$ cat config.mk
export PLATFORM = ihp-sg13g2
export DESIGN_NAME = snn_event_arbiter_flat
export DESIGN_NICKNAME = d
export VERILOG_FILES = /design/src/rtl/snn_event_arbiter_pkg.sv /design/src/rtl/snn_event_arbiter_if.sv /design/src/rtl/snn_event_arbiter_fifo.sv /design/src/rtl/snn_event_arbiter.sv /design/src/flat_wrapper.sv
export SDC_FILE = /design/constraint.sdc
export NUM_CORES = 1
export LEC_CHECK = 0
export BUFFER_PORTS_ARGS = -buffer_cell sg13g2_buf_2
export CORE_MARGIN = 22
export CORE_UTILIZATION = 65
export CTS_CLUSTER_DIAMETER = 60
export DETAILED_ROUTE_END_ITERATION = 8
export MAX_ROUTING_LAYER = Metal4
export PLACE_DENSITY = 0.95
export SKIP_LAST_GASP = 1
export SYNTH_ARGS = -nofsm -noshare
export SYNTH_HDL_FRONTEND = slang
export SYNTH_SLANG_ARGS = --single-unit
$ cat constraint.sdc
create_clock -name clock_i -period 6.3 [get_ports clock_i]
set_input_delay 0.945 -clock clock_i [delete_from_list [all_inputs] [get_ports clock_i]]
set_output_delay 0.945 -clock clock_i [all_outputs]
set_load 0.02 [all_outputs]
$ cat src/rtl/snn_event_arbiter_pkg.sv
// Shared constants and types for the SNN event arbiter: address sizing,
// event source encoding and the output-register state.
package snn_pkg;

  localparam int ADDR_W   = 4;
  localparam int N_NEURON = 1 << ADDR_W;

  typedef enum logic {
    SRC_EXT = 1'b0,
    SRC_REC = 1'b1
  } evt_src_t;

  typedef enum logic {
    OUT_EMPTY = 1'b0,
    OUT_HOLD  = 1'b1
  } out_state_t;

endpackage

$ cat src/rtl/snn_event_arbiter_if.sv
// Handshake bundle for the arbiter: external event intake (valid/ready push)
// and the event channel offered to the core controller (valid/ready).
interface snn_event_arbiter_if
  import snn_pkg::*;
#(
  parameter int ADDR_W = snn_pkg::ADDR_W
);

  logic              ext_valid;
  logic [ADDR_W-1:0] ext_addr;
  logic              ext_ready;

  logic              evt_valid;
  logic [ADDR_W-1:0] evt_addr;
  evt_src_t          evt_src;
  logic              evt_ready;

  // Arbiter side
  modport master (
    input  ext_valid,
    input  ext_addr,
    output ext_ready,
    output evt_valid,
    output evt_addr,
    output evt_src,
    input  evt_ready
  );

  // Environment side: event producer plus core controller
  modport slave (
    output ext_valid,
    output ext_addr,
    input  ext_ready,
    input  evt_valid,
    input  evt_addr,
    input  evt_src,
    output evt_ready
  );

endinterface

$ cat src/rtl/snn_event_arbiter_fifo.sv
// Small synchronous FIFO with show-ahead head data and an occupancy count.
// DEPTH must be a power of two so the pointers wrap naturally.
module snn_event_fifo #(
  parameter  int DEPTH = 4,
  parameter  int WIDTH = 4,
  localparam int AW    = $clog2(DEPTH),
  localparam int LW    = AW + 1
) (
  input  logic             clk_i,
  input  logic             rst_i,
  input  logic             push_i,
  input  logic [WIDTH-1:0] din_i,
  input  logic             pop_i,
  output logic [WIDTH-1:0] dout_o,
  output logic             full_o,
  output logic             empty_o,
  output logic [LW-1:0]    level_o
);

  logic [WIDTH-1:0] mem_q [DEPTH];
  logic [AW-1:0]    wr_ptr_q, wr_ptr_d;
  logic [AW-1:0]    rd_ptr_q, rd_ptr_d;
  logic [LW-1:0]    level_q, level_d;
  logic             do_push, do_pop;

  assign full_o  = (level_q == LW'(DEPTH));
  assign empty_o = (level_q == '0);
  assign do_push = push_i & ~full_o;
  assign do_pop  = pop_i & ~empty_o;
  assign dout_o  = mem_q[rd_ptr_q];
  assign level_o = level_q;

  always_comb begin
    wr_ptr_d = wr_ptr_q;
    rd_ptr_d = rd_ptr_q;
    level_d  = level_q;
    if (do_push) wr_ptr_d = wr_ptr_q + AW'(1);
    if (do_pop)  rd_ptr_d = rd_ptr_q + AW'(1);
    case ({do_push, do_pop})
      2'b10:   level_d = level_q + LW'(1);
      2'b01:   level_d = level_q - LW'(1);
      default: level_d = level_q;
    endcase
  end

  always_ff @(posedge clk_i) begin
    if (rst_i) begin
      wr_ptr_q <= '0;
      rd_ptr_q <= '0;
      level_q  <= '0;
    end else begin
      wr_ptr_q <= wr_ptr_d;
      rd_ptr_q <= rd_ptr_d;
      level_q  <= level_d;
    end
  end

  // Storage carries no reset; validity is tracked by the pointers alone.
  always_ff @(posedge clk_i) begin
    if (do_push) mem_q[wr_ptr_q] <= din_i;
  end

endmodule

$ cat src/rtl/snn_event_arbiter.sv
// Event scheduler for the SNN core: merges external FIFO events and recurrent
// spike events into a single registered valid/ready stream.
module snn_event_arbiter
  import snn_pkg::*;
#(
  parameter  int FIFO_DEPTH = 4,
  parameter  int ADDR_W     = snn_pkg::ADDR_W,
  parameter  int N_NEURON   = snn_pkg::N_NEURON,
  parameter  int EXT_WEIGHT = 2,
  parameter  int CNT_W      = 8,
  localparam int LVL_W      = $clog2(FIFO_DEPTH) + 1,
  localparam int CR_W       = $clog2(EXT_WEIGHT + 1)
) (
  input  logic                 clock_i,
  input  logic                 reset_i,
  input  logic                 enable_i,
  snn_event_arbiter_if.master  arb_if,
  input  logic [N_NEURON-1:0]  spike_i,
  input  logic                 spike_done_i,
  output logic [N_NEURON-1:0]  pending_o,
  output logic [LVL_W-1:0]     fifo_level_o,
  output logic [CNT_W-1:0]     merge_cnt_o
);

  // First set bit at or above ptr, wrapping; relies on N_NEURON == 2**ADDR_W.
  function automatic logic [ADDR_W-1:0] rr_find(input logic [N_NEURON-1:0] mask,
                                                input logic [ADDR_W-1:0]   ptr);
    logic [ADDR_W-1:0] idx;
    logic [ADDR_W-1:0] res;
    logic              found;
    res   = '0;
    found = 1'b0;
    for (int i = 0; i < N_NEURON; i++) begin
      idx = ptr + ADDR_W'(i);
      if (!found && mask[idx]) begin
        res   = idx;
        found = 1'b1;
      end
    end
    return res;
  endfunction

  logic                fifo_full, fifo_empty, fifo_push, fifo_pop;
  logic [ADDR_W-1:0]   fifo_head;

  out_state_t          state_q, state_d;
  logic [ADDR_W-1:0]   addr_q, addr_d;
  evt_src_t            src_q, src_d;
  logic [N_NEURON-1:0] pending_q, pending_d;
  logic [ADDR_W-1:0]   rr_ptr_q, rr_ptr_d;
  logic [CR_W-1:0]     credit_q, credit_d;
  logic [CNT_W-1:0]    merge_cnt_q, merge_cnt_d;

  logic                handshake, load_en;
  logic                cand_e, cand_r, grant_ext, grant_rec, merge_hit;
  logic [ADDR_W-1:0]   rec_idx;
  logic [N_NEURON-1:0] clr;

  snn_event_fifo #(
    .DEPTH (FIFO_DEPTH),
    .WIDTH (ADDR_W)
  ) u_fifo (
    .clk_i   (clock_i),
    .rst_i   (reset_i),
    .push_i  (fifo_push),
    .din_i   (arb_if.ext_addr),
    .pop_i   (fifo_pop),
    .dout_o  (fifo_head),
    .full_o  (fifo_full),
    .empty_o (fifo_empty),
    .level_o (fifo_level_o)
  );

  assign arb_if.ext_ready = enable_i & ~fifo_full & ~reset_i;
  assign fifo_push        = arb_if.ext_valid & arb_if.ext_ready;

  assign handshake = (state_q == OUT_HOLD) & arb_if.evt_ready & ~reset_i;
  assign load_en   = enable_i & ~reset_i & ((state_q == OUT_EMPTY) | handshake);

  assign cand_e    = ~fifo_empty;
  assign cand_r    = |pending_q;
  assign grant_ext = load_en & cand_e & (~cand_r | (credit_q < CR_W'(EXT_WEIGHT)));
  assign grant_rec = load_en & cand_r & ~grant_ext;
  assign fifo_pop  = grant_ext;
  assign rec_idx   = rr_find(pending_q, rr_ptr_q);

  // One-hot clear of the recurrent event being loaded this cycle.
  generate
    for (genvar gi = 0; gi < N_NEURON; gi++) begin : g_clr
      assign clr[gi] = grant_rec & (rec_idx == ADDR_W'(gi));
    end
  endgenerate

  // A bit freshly cleared by a grant and re-set by a spike is not a merge.
  assign merge_hit = spike_done_i & (|(pending_q & ~clr & spike_i));

  always_comb begin
    state_d     = state_q;
    addr_d      = addr_q;
    src_d       = src_q;
    rr_ptr_d    = rr_ptr_q;
    credit_d    = credit_q;
    merge_cnt_d = merge_cnt_q;
    pending_d   = pending_q & ~clr;
    if (spike_done_i) pending_d = pending_d | spike_i;
    if (merge_hit && (merge_cnt_q != '1)) merge_cnt_d = merge_cnt_q + CNT_W'(1);

    if (grant_ext) begin
      state_d  = OUT_HOLD;
      addr_d   = fifo_head;
      src_d    = SRC_EXT;
      credit_d = (credit_q < CR_W'(EXT_WEIGHT)) ? credit_q + CR_W'(1) : CR_W'(EXT_WEIGHT);
    end else if (grant_rec) begin
      state_d  = OUT_HOLD;
      addr_d   = rec_idx;
      src_d    = SRC_REC;
      rr_ptr_d = rec_idx + ADDR_W'(1);
      credit_d = '0;
    end else if (load_en || handshake) begin
      state_d = OUT_EMPTY;
    end
  end

  always_ff @(posedge clock_i) begin
    if (reset_i) begin
      state_q     <= OUT_EMPTY;
      addr_q      <= '0;
      src_q       <= SRC_EXT;
      pending_q   <= '0;
      rr_ptr_q    <= '0;
      credit_q    <= '0;
      merge_cnt_q <= '0;
    end else begin
      state_q     <= state_d;
      addr_q      <= addr_d;
      src_q       <= src_d;
      pending_q   <= pending_d;
      rr_ptr_q    <= rr_ptr_d;
      credit_q    <= credit_d;
      merge_cnt_q <= merge_cnt_d;
    end
  end

  assign arb_if.evt_valid = (state_q == OUT_HOLD);
  assign arb_if.evt_addr  = addr_q;
  assign arb_if.evt_src   = src_q;
  assign pending_o        = pending_q;
  assign merge_cnt_o      = merge_cnt_q;

endmodule

$ cat src/flat_wrapper.sv
// flat-port wrapper written by rule: the top's interface ports become plain ports
module snn_event_arbiter_flat import snn_pkg::*;
#(
  parameter  int FIFO_DEPTH = 4,
  parameter  int ADDR_W     = snn_pkg::ADDR_W,
  parameter  int N_NEURON   = snn_pkg::N_NEURON,
  parameter  int EXT_WEIGHT = 2,
  parameter  int CNT_W      = 8,
  localparam int LVL_W      = $clog2(FIFO_DEPTH) + 1,
  localparam int CR_W       = $clog2(EXT_WEIGHT + 1)
)
  (clock_i, reset_i, enable_i, spike_i, spike_done_i, pending_o, fifo_level_o, merge_cnt_o, arb_if_ext_valid, arb_if_ext_addr, arb_if_ext_ready, arb_if_evt_valid, arb_if_evt_addr, arb_if_evt_src, arb_if_evt_ready);
  snn_event_arbiter_if #(.ADDR_W(ADDR_W)) arb_if_i ();
  input  logic clock_i;
  input  logic reset_i;
  input  logic enable_i;
  input  logic [N_NEURON-1:0] spike_i;
  input  logic spike_done_i;
  output logic [N_NEURON-1:0] pending_o;
  output logic [LVL_W-1:0] fifo_level_o;
  output logic [CNT_W-1:0] merge_cnt_o;
  input wire logic [$bits(arb_if_i.ext_valid)-1:0] arb_if_ext_valid;
  input wire logic [$bits(arb_if_i.ext_addr)-1:0] arb_if_ext_addr;
  output wire logic [$bits(arb_if_i.ext_ready)-1:0] arb_if_ext_ready;
  output wire logic [$bits(arb_if_i.evt_valid)-1:0] arb_if_evt_valid;
  output wire logic [$bits(arb_if_i.evt_addr)-1:0] arb_if_evt_addr;
  output wire logic [$bits(arb_if_i.evt_src)-1:0] arb_if_evt_src;
  input wire logic [$bits(arb_if_i.evt_ready)-1:0] arb_if_evt_ready;
  assign arb_if_i.ext_valid = arb_if_ext_valid;
  assign arb_if_i.ext_addr = arb_if_ext_addr;
  assign arb_if_ext_ready = arb_if_i.ext_ready;
  assign arb_if_evt_valid = arb_if_i.evt_valid;
  assign arb_if_evt_addr = arb_if_i.evt_addr;
  assign arb_if_evt_src = arb_if_i.evt_src;
  assign arb_if_i.evt_ready = arb_if_evt_ready;
  snn_event_arbiter #(.FIFO_DEPTH(FIFO_DEPTH), .ADDR_W(ADDR_W), .N_NEURON(N_NEURON), .EXT_WEIGHT(EXT_WEIGHT), .CNT_W(CNT_W)) u_core (.clock_i(clock_i), .reset_i(reset_i), .enable_i(enable_i), .arb_if(arb_if_i), .spike_i(spike_i), .spike_done_i(spike_done_i), .pending_o(pending_o), .fifo_level_o(fifo_level_o), .merge_cnt_o(merge_cnt_o));
endmodule
After elaboration in Yosys (flattened, before gate mapping). Memories as Yosys holds them, arrays and structs flattened. A register that Yosys moved wholly into a read port is not among the register bits. Index checks and enable logic that the tools add are counted.

Logic and storage cells: 229. Bits in registers: 43. Bits of input ports: 26. RAM bits: 16. Output and inout port bits: 34. Memories: 1.

Memories: u_core.u_fifo.mem_q (depth 4, bits a word 4, read ports 1, clocked after memory_dff 1, wr ports 1, line snn_event_arbiter_fifo.sv:20) `logic [WIDTH-1:0] mem_q [DEPTH];`.

Equal/unequal tests: 19. Reduce and logical (&&, ||, !) cells: 41. Add/sub/neg operators: 22. $lt $le $gt $ge: 17. Muxes and demuxes: 77. Bitwise operators: 42.

Operators by type and width (count): < comparator 4 x 5 -> 1 bit (second input constant) (16); two-way mux 4 bit (18); binary-select mux 1 bit (select 4 bit) (16); two-way mux 1 bit (36); adder 4 bit (second input constant) (8); bitwise AND 16 bit (2); equality test 4 bit (second input constant) (8); OR reduction 16 bit (2); bitwise AND 1 bit (30); adder 4 x 3 -> 4 bit (second input constant) (4); equality test 4 x 3 -> 1 bit (second input constant) (4); logical AND 1 bit (16); two-way mux 16 bit (1); NOT 16 bit (1); bitwise OR 16 bit (1); zero test 1 bit (15); two-way mux 2 bit (5); adder 4 x 1 -> 4 bit (second input constant) (2); adder 4 x 2 -> 4 bit (second input constant) (2); adder 8 x 1 -> 8 bit (second input constant) (1); equality test 4 x 2 -> 1 bit (second input constant) (2); != test 8 bit (second input constant) (1); adder 2 x 1 -> 2 bit (second input constant) (3); NOT 1 bit (6); 16 further kinds (18).

Logic depth before layout (Yosys ltp). Gate-level depths: netlist of run 1.

Word-level depth: 56. Gate-level depth with buffers: 21. Gate-level depth less buffers: 14.

Modules after synthesis. A second synthesis of run 1 with hierarchy kept.

Cells, all modules: 730. Area, all modules: 11097.6 µm².

Modules (own cells, without submodules): snn_event_arbiter (cells each 638, seq. area each 1763.6 µm², area an instance 8942.1 µm², instances 1); snn_event_fifo (cells each 92, seq. area each 1224.7 µm², area an instance 2155.5 µm², instances 1).

Worst setup path before layout of run 1. No wires, ideal clock.

Path type: reg2reg. From: register u_core.rr_ptr_q[0]. To: register u_core.merge_cnt_q[6], in the netlist u_core.merge_cnt_o[6]. Path buffers: 3. Arrival: 2693 ps. Stages on the path, launching flop included: 18. Period minus slack after synthesis: 2831 ps. Required time: 6162 ps. Library setup time: 138 ps. Setup slack: 3469 ps. Path through: dfrbpq_1 -> buf_16 -> a21oi_2 -> xnor2_1 -> mux4_1 -> nor3_2 -> nand4_1 -> nor2_1 -> a21o_1 -> buf_4 -> mux4_1 -> a21oi_1 -> or4_1 -> nor4_2 -> and4_1 -> buf_8 -> a21oi_2 -> a221oi_1.

Longest elaborated chain between the ends: 56. Elaborated cells on any way between the ends: 146. Classes of those cells: add/sub: 15; eq/ne: 15; mux: 63; bitwise: 20; reduce/logical: 33.

RTL lines: start, declared (line snn_event_arbiter.sv:50) `logic [ADDR_W-1:0] rr_ptr_q, rr_ptr_d;`; start signal, assigned (line snn_event_arbiter.sv:138) `rr_ptr_q <= rr_ptr_d;`; parallel branches: the longest is 47 deep, another holds adder 4 x 1 -> 4 bit; two-way mux 4 bit (*) (line snn_event_arbiter.sv:35) `if (!found && mask[idx]) begin`; equality test 4 x 1 -> 1 bit, or another cell as far along (line snn_event_arbiter.sv:90) `assign clr[gi] = grant_rec & (rec_idx == ADDR_W'(gi));`; bitwise AND 1 bit (line snn_event_arbiter.sv:90); NOT 16 bit (*) (line snn_event_arbiter.sv:95) `assign merge_hit = spike_done_i & (|(pending_q & ~clr & spike_i));`; bitwise AND 16 bit (*) (2 in series) (line snn_event_arbiter.sv:95); OR reduction 16 bit (*) (line snn_event_arbiter.sv:95); bitwise AND 1 bit (*) (line snn_event_arbiter.sv:95); logical AND 1 bit (*) (line snn_event_arbiter.sv:106) `if (merge_hit && (merge_cnt_q != '1)) merge_cnt_d = merge_cnt_q + CNT_W'(1);`; end signal, assigned (line snn_event_arbiter.sv:140) `merge_cnt_q <= merge_cnt_d;`; end, declared (line snn_event_arbiter.sv:52) `logic [CNT_W-1:0] merge_cnt_q, merge_cnt_d;`.

Every way passes the cells marked *. The select of a mux whose other input is x is not followed. A chain may end at the register's enable or synchronous reset.

Worst setup path after layout of run 1.
From: register u_core.rr_ptr_q[1]. To: register u_core.merge_cnt_q[6], in the netlist u_core.merge_cnt_o[6].

Same word-level chain as after synthesis.

==> results of run 1 <==
synth_stat cells (16+ instances only):
master and count:
nand3_1 33, and2_1 22, nor3_1 16, mux2_1 61
a21oi_1 53, nor2_1 50, a21o_1 16, nand2_1 68
dfrbpq_1 61, buf_1 41, o21ai_1 33, a22oi_1 23
nor2b_1 18, mux4_1 26, buf_2 20
power groups by stage:
stage               Sequential (W)  Clock, W  Combinational [W]
floorplan                 0.000618         0            0.00114
CTS                       0.000622  0.000309            0.00133
global placement          0.000623         0            0.00128
detailed placement        0.000626         0            0.00131
global route              0.000628  0.000325            0.00146
finish                    0.000623  0.000307            0.00138
per-stage QoR:
| stage | util | instance area [um^2] | std cells | setup WS, ns | hold WS, ns |
|---|---|---|---|---|---|
| finish | 0.719 | 11200 | 799 | 2.21 | 0.317 |
| global route | 0.719 | 11200 | 799 | 2.09 | 0.331 |
| CTS | 0.719 | 11200 | 799 | 2.34 | 0.320 |
| detailed placement | 0.693 | 10800 | 779 | 2.38 | 0.286 |
| global placement | 0.693 | 10800 | 779 | 2.58 | 0.286 |
| floorplan | - | 10700 | 740 | 3.47 | 0.292 |
final cells by class:
cell class	count	area, um^2
clock buffers	17	392
inverters	14	76.2
repair buffers	112	920
multi-input cells	531	6410
clock inverters	3	16.3
fillers	648	4380
tie cells	61	443
flip-flops and latches	61	2990
worst max-delay path by stage:
stage	to	startpoint	slack, ns
after CTS	u_core.merge_cnt_o[6]	u_core.rr_ptr_q[0]	2.34
after floorplan	u_core.merge_cnt_o[6]	u_core.rr_ptr_q[0]	3.47
after global placement	u_core.merge_cnt_o[6]	u_core.rr_ptr_q[1]	2.58
final	u_core.merge_cnt_o[6]	u_core.rr_ptr_q[1]	2.21
after global routing	u_core.merge_cnt_o[6]	u_core.rr_ptr_q[0]	2.09
after detailed placement	u_core.merge_cnt_o[6]	u_core.rr_ptr_q[1]	2.38
layer usage:
layer | vias up | global-route usage | part of all wire
Metal3 | 566 | 0.152 | 0.39
Metal2 | 2711 | 0.308 | 0.48
Metal5 | - | - | 0
Metal1 | 2693 | - | -
Metal4 | 0 | 0.0169 | 0.13
kinds of logic after synthesis:
kind of cell              synth area share
other                             0.000707
xor gates and xnor gates            0.0212
DFF                                  0.291
buffers and inverters               0.0844
AOI/OAI and AO/OA                    0.148
and+or+nand+nor                      0.242
muxes                                0.212
worst register-to-register path: stages, from the launching register on:
cell	delay, ns
dfrbpq_1	0.30
buf_1	0.21
buf_1	0.23
buf_1	0.21
mux2_1	0.21
mux4_1	0.27
mux2_2	0.21
nor3_2	0.16
nand4_1	0.30
nor3_1	0.19
o21ai_1	0.16
a221oi_1	0.29
a21oi_1	0.14
or4_1	0.24
nor4_2	0.15
and4_1	0.20
buf_1	0.22
a21oi_2	0.10
a221oi_1	0.18
state kept, by name (all words and copies together) (netlist names), named ones only:
signal and cells:
u_core.pending_o 16, u_core.u_fifo.mem_q 16, u_core.merge_cnt_o 8, u_core.arb_if.evt_addr 4, u_core.rr_ptr_q 4, u_core.u_fifo.level_o 3, u_core.credit_q 2, u_core.u_fifo.rd_ptr_q 2
u_core.u_fifo.wr_ptr_q 2, u_core.arb_if.evt_src 1, u_core.arb_if.evt_valid 1
==> impl_metrics.yaml, run 1 <==
logic_synthesis:
  syn_area_um2: 10300
  yosys-top-cells-area: "dfrbpq_1 29%, mux2_1 11%, mux4_1 9.6%, nand2_1 4.8%, a21oi_1 4.7%"
  post-synth-top-area-fraction: 0.291
  yosys.area.top_type: "dfrbpq_1"
  synth.yosys.seq_area_share: 0.291
  yosys_warnings: 1
  synth_ff_type: "dfrbpq_1"
  postSynthCellCount: 680
  synth_cell_types: 40
  synth_area_per_cell_um2: 15.1
  synth-seq-cells: 61
timing:
  fin_crit_ns: 4.09
  final-hold-violation-count: 0
  worst_pin_slew_ns: 0.471
  rsz0062_at_grt: "no"
  drv_fanout: 1
  fin_tns_setup_ns: 0
  report.final.slew_viol_count: 0
  setup_viol: 0
  fin_crit_sh: 0.649
  clock_skew_ns: 0.0113
  slew-limit-headroom: 0.812
  fmax_ghz: 0.244
critical_path:
  cp.required_ns: 6.49
  cpMostUsedCell: "buf_1"
  worstPathMaxFanout: 8
  worstReg2RegEnd: "u_core.merge_cnt_o[6]"
  crit_type: "flop to flop"
  reg2regPathDepth: 18
  endpoint_kind: "flop"
  critical_path_arrival_ns: 4.28
  cp.depth: 18
  cp_cell_sequence: "buf_1 > buf_1 > buf_1 > mux2_1 > mux4_1 > mux2_2 > nor3_2 > nand4_1 > nor3_1 > o21ai_1 > a221oi_1 > a21oi_1 > or4_1 > nor4_2 > and4_1 > buf_1 > a21oi_2 > a221oi_1"
  worstReg2RegStart: "u_core.rr_ptr_q[1]"
  reg2reg_setup_slack_ns: 2.21
  crit_buf_inv: 4
  critPathMaxStageDelay_ns: 0.30
  crit_slowest_cell: "dfrbpq_1"
  cpLargestDelayFamily: "simple AND/OR/NAND/NOR gates"
  cp-start-kind: "flop"
flow_run:
  drv_cap: 0
drt:
  viasPerCell: 7.47
  vias: 5970
  dr.first_iter.drc_count: 567
  routed-wl-metal4_um: 3210
  finalWirelength_um: 24500
  drtAntennaViolNets: 0
  firstDrtPassIters: 5
  routedWlPerCell_um: 30.7
  wl_metal3_um: 9580
  wl_metal2_um: 11700
  drc: 0
clock_tree:
  ctsResizeCount: 0
  postCtsSetupBuffers: 0
  hold_buffers: 0
  cts_buffers: 17
  cts_tree: "done"
  clock_latency_ns: 0.33
  path_clk_slew_ns: 0.03
  cts_max_level: 4
  cts_buffer_depth: 2
  cts_sinks: 61
  cts_root_buffer: "buf_4"
placement:
  place_hpwl_um: 18400
  gp_congestion: 0.720
  io_buffers: 59
worst_hold_path:
  hp-class: "flop to flop"
  hold_depth: 1
  min_to: "u_core.u_fifo.mem_q[3][1]"
  min_from: "u_core.u_fifo.mem_q[3][1]"
final_layout:
  layout-drive-gt1-share: 0.123
  diodes: 0
  layout_common_cells: "68 x nand2_1, 61 x mux2_1, 61 x dfrbpq_1, 61 x tiehi, 59 x buf_2"
  syn_to_final_growth_pct: 9.47
  final_common_cell: "nand2_1"
  final_nets: 824
power_and_ir_drop:
  power.switching_w: 0.000974
  p_leak_nw: 355
  ir_drop_v: 0.00375
  pwr-share-seq: 0.270
  p_per_area_nw_per_um2: 206
  swShare: 0.421
  totalPowerFinal_w: 0.00231
  clockPowerShare: 0.133
  p_comb_frac: 0.597
  p_int_w: 0.00134
status:
  status: "complete, but fails checks"
  violations: "fanout limit"
global_route:
  antenna_found_initial: 0
  grt_max_degree: 17
  overflow: 0
  grt_pass1_wl_um: 37700
  track_usage: 0.159
  grt_pass1_vias: 5574
floorplan:
  initial_utilization: 0.657
  fp.coreArea_um2: 15600
  die-width_um: 170
  die_h_um: 170
  dieArea_um2: 28800
  num_tap_cells: 0
  rows: 33
  ioPinCount: 60
No activity file was read; power rests on OpenSTA's default activity.
==> run 2, diff against run 1 <==
- CORE_UTILIZATION: 65 -> 56
- PLACE_DENSITY: 0.95 -> 0.89
- clock period: 6.3 -> 3.6 ns (I/O delays scaled with it)
==> run 2 against run 1 <==
  * The run still ends with fanout limit unresolved
  * Wire length grew 1.8%
  * Clock power grew 76%
  * Fmax grew 15%
  * Worst setup slack lost 2.2 ns
  * Critical path depth grew 1
  * Core utilization shrank 8.1 points
  * Highest routed layer unchanged
  * Combinational power grew 83%
  * Clock skew shrank 0.0038 ns
  * Total power grew 80%
  * First-iteration DRC count shrank 0.88%
  * Sequential cell count is the same
==> impl_metrics.yaml, run 2 (synthesized netlist as in run 1, its figures left out) <==
status:
  status: "complete, but fails checks"
  violations: "fanout limit"
drt:
  wl_metal3_um: 10200
  drc: 0
  viasPerCell: 7.31
  routed-wl-metal4_um: 2900
  firstDrtPassIters: 5
  wl_metal2_um: 11900
  routedWlPerCell_um: 30.7
  finalWirelength_um: 24900
  dr.first_iter.drc_count: 562
  vias: 5933
  drtAntennaViolNets: 0
global_route:
  grt_pass1_wl_um: 38100
  overflow: 0
  antenna_found_initial: 0
  track_usage: 0.144
  grt_max_degree: 17
  grt_pass1_vias: 5715
clock_tree:
  path_clk_slew_ns: 0.03
  cts_max_level: 4
  cts_tree: "done"
  cts_sinks: 61
  cts_buffer_depth: 2
  clock_latency_ns: 0.33
  hold_buffers: 0
  cts_root_buffer: "buf_4"
  cts_buffers: 17
final_layout:
  final.fill_count: 862
  syn_to_final_growth_pct: 10.9
  finalInstanceArea_um2: 11400
  final_nets: 837
  multi_input_area_um2: 6420
  layout-drive-gt1-share: 0.138
  diodes: 0
  final_cells: 812
  layout_common_cells: "66 x nand2_1, 66 x buf_2, 61 x mux2_1, 61 x dfrbpq_1, 61 x tiehi"
  utilization: 0.639
  ff_latch_area_um2: 2990
critical_path:
  crit_slowest_cell: "dfrbpq_1"
  cp-start-kind: "flop"
  worstReg2RegEnd: "u_core.merge_cnt_o[6]"
  reg2reg_setup_slack_ns: 0.04
  cpLargestDelayFamily: "compound AO/OA/AOI/OAI gates"
  critical_path_arrival_ns: 3.74
  crit_type: "flop to flop"
  reg2regPathDepth: 19
  critPathMaxStageDelay_ns: 0.28
  worstPathMaxFanout: 8
  endpoint_kind: "flop"
  worstReg2RegStart: "u_core.rr_ptr_q[1]"
  cp.required_ns: 3.78
  crit_buf_inv: 5
  cp_cell_sequence: "buf_1 > buf_1 > a21oi_2 > xnor2_1 > buf_2 > mux4_1 > a21oi_2 > and2_1 > and4_1 > a221oi_1 > buf_1 > a221oi_1 > a21oi_1 > or4_1 > nor4_2 > and4_1 > buf_2 > a21oi_2 > a221oi_1"
floorplan:
  fp.coreArea_um2: 17800
  initial_utilization: 0.576
  die_h_um: 179
  rows: 35
  die-width_um: 179
  dieArea_um2: 32200
  ioPinCount: 60
  num_tap_cells: 0
power_and_ir_drop:
  power.switching_w: 0.00176
  p_int_w: 0.00241
  pwr-share-seq: 0.263
  ir_drop_v: 0.00933
  p_per_area_nw_per_um2: 366
  swShare: 0.423
  clockPowerShare: 0.129
  p_comb_frac: 0.607
  p_leak_nw: 477
timing:
  drv_fanout: 1
  slew-limit-headroom: 0.832
  fin_tns_setup_ns: 0
  clock_skew_ns: 0.00742
  final-hold-violation-count: 0
  fin_crit_sh: 0.990
  worst_slack_ns: 0.0355
  fin_crit_ns: 3.56
  report.final.slew_viol_count: 0
  fmax_ghz: 0.281
  worst_pin_slew_ns: 0.422
  setup_viol: 0
placement:
  dp.cells: 781
  gp_congestion: 0.781
  placedInstanceArea_um2: 10900
  dp_slack_ns: 0.0135
  io_buffers: 59
  place_hpwl_um: 19500
worst_hold_path:
  min_from: "u_core.arb_if.evt_src"
  min_to: "u_core.arb_if.evt_src"
  hold_depth: 2
  hp-class: "flop to flop"
flow_run:
  drv_cap: 0
-- run 2: how the worst max path moves through the flow --
stage | from | endpoint | slack [ns] | cells past startpoint
after floorplan | u_core.rr_ptr_q[0] | u_core.merge_cnt_o[6] | 0.77 | 17
after global placement | u_core.rr_ptr_q[0] | u_core.merge_cnt_o[3] | 0.18 | 16
after detailed placement | u_core.rr_ptr_q[0] | u_core.merge_cnt_o[6] | 0.01 | 16
after CTS | u_core.rr_ptr_q[0] | u_core.merge_cnt_o[6] | 0.01 | 16
after global routing | u_core.rr_ptr_q[1] | u_core.merge_cnt_o[6] | -0.05 | 19
final | u_core.rr_ptr_q[1] | u_core.merge_cnt_o[6] | 0.04 | 19
-- run 2: worst register-to-register path: stages, from the launching register on --
cell and delay (ns):
dfrbpq_1 0.28, buf_1 0.19, buf_1 0.17, a21oi_2 0.10, xnor2_1 0.15, buf_2 0.17, mux4_1 0.22, a21oi_2 0.18
and2_1 0.16, and4_1 0.17, a221oi_1 0.13, buf_1 0.12, a221oi_1 0.21, a21oi_1 0.12, or4_1 0.25, nor4_2 0.18
and4_1 0.21, buf_2 0.16, a21oi_2 0.09, a221oi_1 0.18
-- run 2: timing repair --
action | CTS | global route
gates resized for setup | 0 | 5
setup endpoints to repair | 0 | 7
setup buffers | 0 | 11
-- run 2: per-stage QoR --
| step | hold slack [ns] | power [W] |
|---|---|---|
| after floorplan | 0.292 | 0.00308 |
| after global placement | 0.276 | 0.00335 |
| after detailed placement | 0.303 | 0.00345 |
| after CTS | 0.311 | 0.00401 |
| after global routing | 0.319 | 0.00435 |
| final | 0.313 | 0.00417 |
-- run 2: layout make-up --
cell class / instances / share of cell area
multi-input combinational: 531 / 0.563
sequential: 61 / 0.262
timing repair buffer: 125 / 0.0933
tie: 61 / 0.0389
clock buffer: 17 / 0.0344
inverter: 14 / 0.00669
clock inverter: 3 / 0.00143
-- run 2: layer usage --
metal	share of wire	track usage	vias up
Metal4	0.12	0.0119	0
Metal5	0	-	-
Metal1	-	-	2715
Metal3	0.41	0.147	484
Metal2	0.48	0.272	2734
-- run 2: power groups by stage --
stage	Combinational, W	Sequential, W	Clock [W]
floorplan	0.00200	0.00108	0
global placement	0.00225	0.00110	0
detailed placement	0.00235	0.00110	0
CTS	0.00237	0.00110	0.000545
global route	0.00267	0.00111	0.000571
finish	0.00253	0.00110	0.000539
==> run 3, diff against run 2 <==
- PLACE_DENSITY: 0.89 -> 0.87
==> run 3 against run 2 <==
  * The flow still finishes with violations (fanout limit)
  * Register-to-register slack improved by 0.03 ns
  * Core utilization increased by 0.071 points
  * First-iteration DRC count increased by 14%
  * Total power decreased by 0.63%
  * Combinational power about the same
  * Die area unchanged
  * Sequential power about the same
  * Critical path depth decreased by 3
  * Final area increased by 0.11%
  * Count of clock-buffer cells in the layout unchanged
  * Fmax increased by 0.83%
==> impl_metrics.yaml, run 3 (synthesized netlist as in run 1, its figures left out) <==
status:
  status: "complete, but fails checks"
  violations: "fanout limit"
critical_path:
  worstPathMaxFanout: 8
  critical_path_arrival_ns: 3.73
  cp-start-kind: "flop"
  endpoint_kind: "flop"
  cp.required_ns: 3.80
  crit_type: "flop to flop"
drt:
  finalWirelength_um: 24800
  drtAntennaViolNets: 0
  firstDrtPassIters: 6
  routedWlPerCell_um: 30.6
  dr.first_iter.drc_count: 641
  wl_metal3_um: 9980
  wl_metal2_um: 11800
  vias: 6015
  drc: 0
  viasPerCell: 7.41
  routed-wl-metal4_um: 3080
clock_tree:
  clock_latency_ns: 0.33
  path_clk_slew_ns: 0.03
  cts_buffer_depth: 2
  cts_max_level: 4
  hold_buffers: 0
  cts_sinks: 61
  cts_buffers: 17
  cts_root_buffer: "buf_4"
  cts_tree: "done"
floorplan:
  die_h_um: 179
  num_tap_cells: 0
  ioPinCount: 60
  fp.coreArea_um2: 17800
  die-width_um: 179
  initial_utilization: 0.576
  dieArea_um2: 32200
  rows: 35
final_layout:
  utilization: 0.639
  final.fill_count: 868
  syn_to_final_growth_pct: 11.1
  layout-drive-gt1-share: 0.137
  final_nets: 837
  final_common_cell: "nand2_1"
  layout_common_cells: "67 x nand2_1, 65 x buf_2, 61 x mux2_1, 61 x dfrbpq_1, 61 x tiehi"
  final_cells: 812
  diodes: 0
power_and_ir_drop:
  p_leak_nw: 476
  p_per_area_nw_per_um2: 363
  ir_drop_v: 0.00962
flow_run:
  drv_cap: 0
worst_hold_path:
  hp-class: "flop to flop"
global_route:
  grt_pass1_wl_um: 38700
  metal2_usage: 0.281
  grt_pass1_vias: 5739
  track_usage: 0.147
  overflow: 0
  metal3_usage: 0.149
  antenna_found_initial: 0
  grt-busiest-layer: "Metal2"
  grtUsagemetal4: 0.0124
  grt_max_degree: 17
timing:
  final-hold-violation-count: 0
  fin_tns_setup_ns: 0
  fin_crit_ns: 3.54
  drv_fanout: 1
  clock_skew_ns: 0.00675
  slew-limit-headroom: 0.838
  fin_crit_sh: 0.982
  worst_pin_slew_ns: 0.405
  setup_viol: 0
  worst_slack_ns: 0.0648
  fmax_ghz: 0.283
  report.final.slew_viol_count: 0
  whs_ns: 0.292
placement:
  dp.cells: 789
  io_buffers: 59
  dp_slack_ns: 0.103
  place_hpwl_um: 19200
  gp_congestion: 0.717
-- run 3: repair_timing --
action	4_1_cts	5_1_grt
resized for setup	0	3
endpoints found under the setup margin	0	8
setup buffers	0	3
endpoints found under the hold margin	0	0
-- run 3: report_power, final --
| part | internal [W] | switching (W) | total [W] |
|---|---|---|---|
| sequential | 0.00103 | 0.0000666 | 0.00109 |
| combinational | 0.00104 | 0.00147 | 0.00251 |
| clock | 0.000337 | 0.000203 | 0.000540 |
| total | 0.00240 | 0.00174 | 0.00414 |
-- run 3: layer usage --
| metal | share of wire | vias up |
|---|---|---|
| Metal1 | - | 2716 |
| Metal2 | 0.47 | 2775 |
| Metal3 | 0.40 | 524 |
| Metal4 | 0.12 | 0 |
| Metal5 | 0 | - |
-- run 3: final timing paths --
| check | endpoint | startpoint | depth (start not counted) | slack, ns |
|---|---|---|---|---|
| setup / recovery | u_core.merge_cnt_o[6] | u_core.rr_ptr_q[1] | 16 | 0.06 |
| hold / removal | u_core.arb_if.evt_src | u_core.arb_if.evt_src | 2 | 0.29 |
| setup reg to reg | u_core.merge_cnt_o[6] | u_core.rr_ptr_q[1] | 16 | 0.06 |
| hold reg to reg | u_core.arb_if.evt_src | u_core.arb_if.evt_src | 2 | 0.29 |
-- run 3: layout make-up --
cell class	instances	area, um^2	area share
repair buffers	125	1070	0.0940
flip-flops and latches	61	2990	0.262
tie cells	61	443	0.0388
clock buffers	17	392	0.0344
inverters	14	76.2	0.00668
multi-input cells	531	6420	0.563
clock inverters	3	16.3	0.00143
-- run 3: worst max-delay path, stage by stage, from the launching register on --
cell and delay, ns:
dfrbpq_1 0.29, buf_2 0.17, nand2_2 0.15, xnor2_1 0.26, mux4_1 0.38, a21oi_2 0.18
and2_1 0.15, nand3_1 0.09, o21ai_1 0.30, mux4_1 0.32, a21oi_1 0.09, or4_1 0.24
nor4_2 0.17, and4_2 0.32, buf_1 0.12, a21o_1 0.10, a221oi_1 0.06
-- run 3: through the flow --
step	area, um^2	power, W
after floorplan	10700	0.00308
after global placement	11000	0.00339
after detailed placement	11000	0.00346
after CTS	11400	0.00402
after global routing	11400	0.00433
final	11400	0.00414
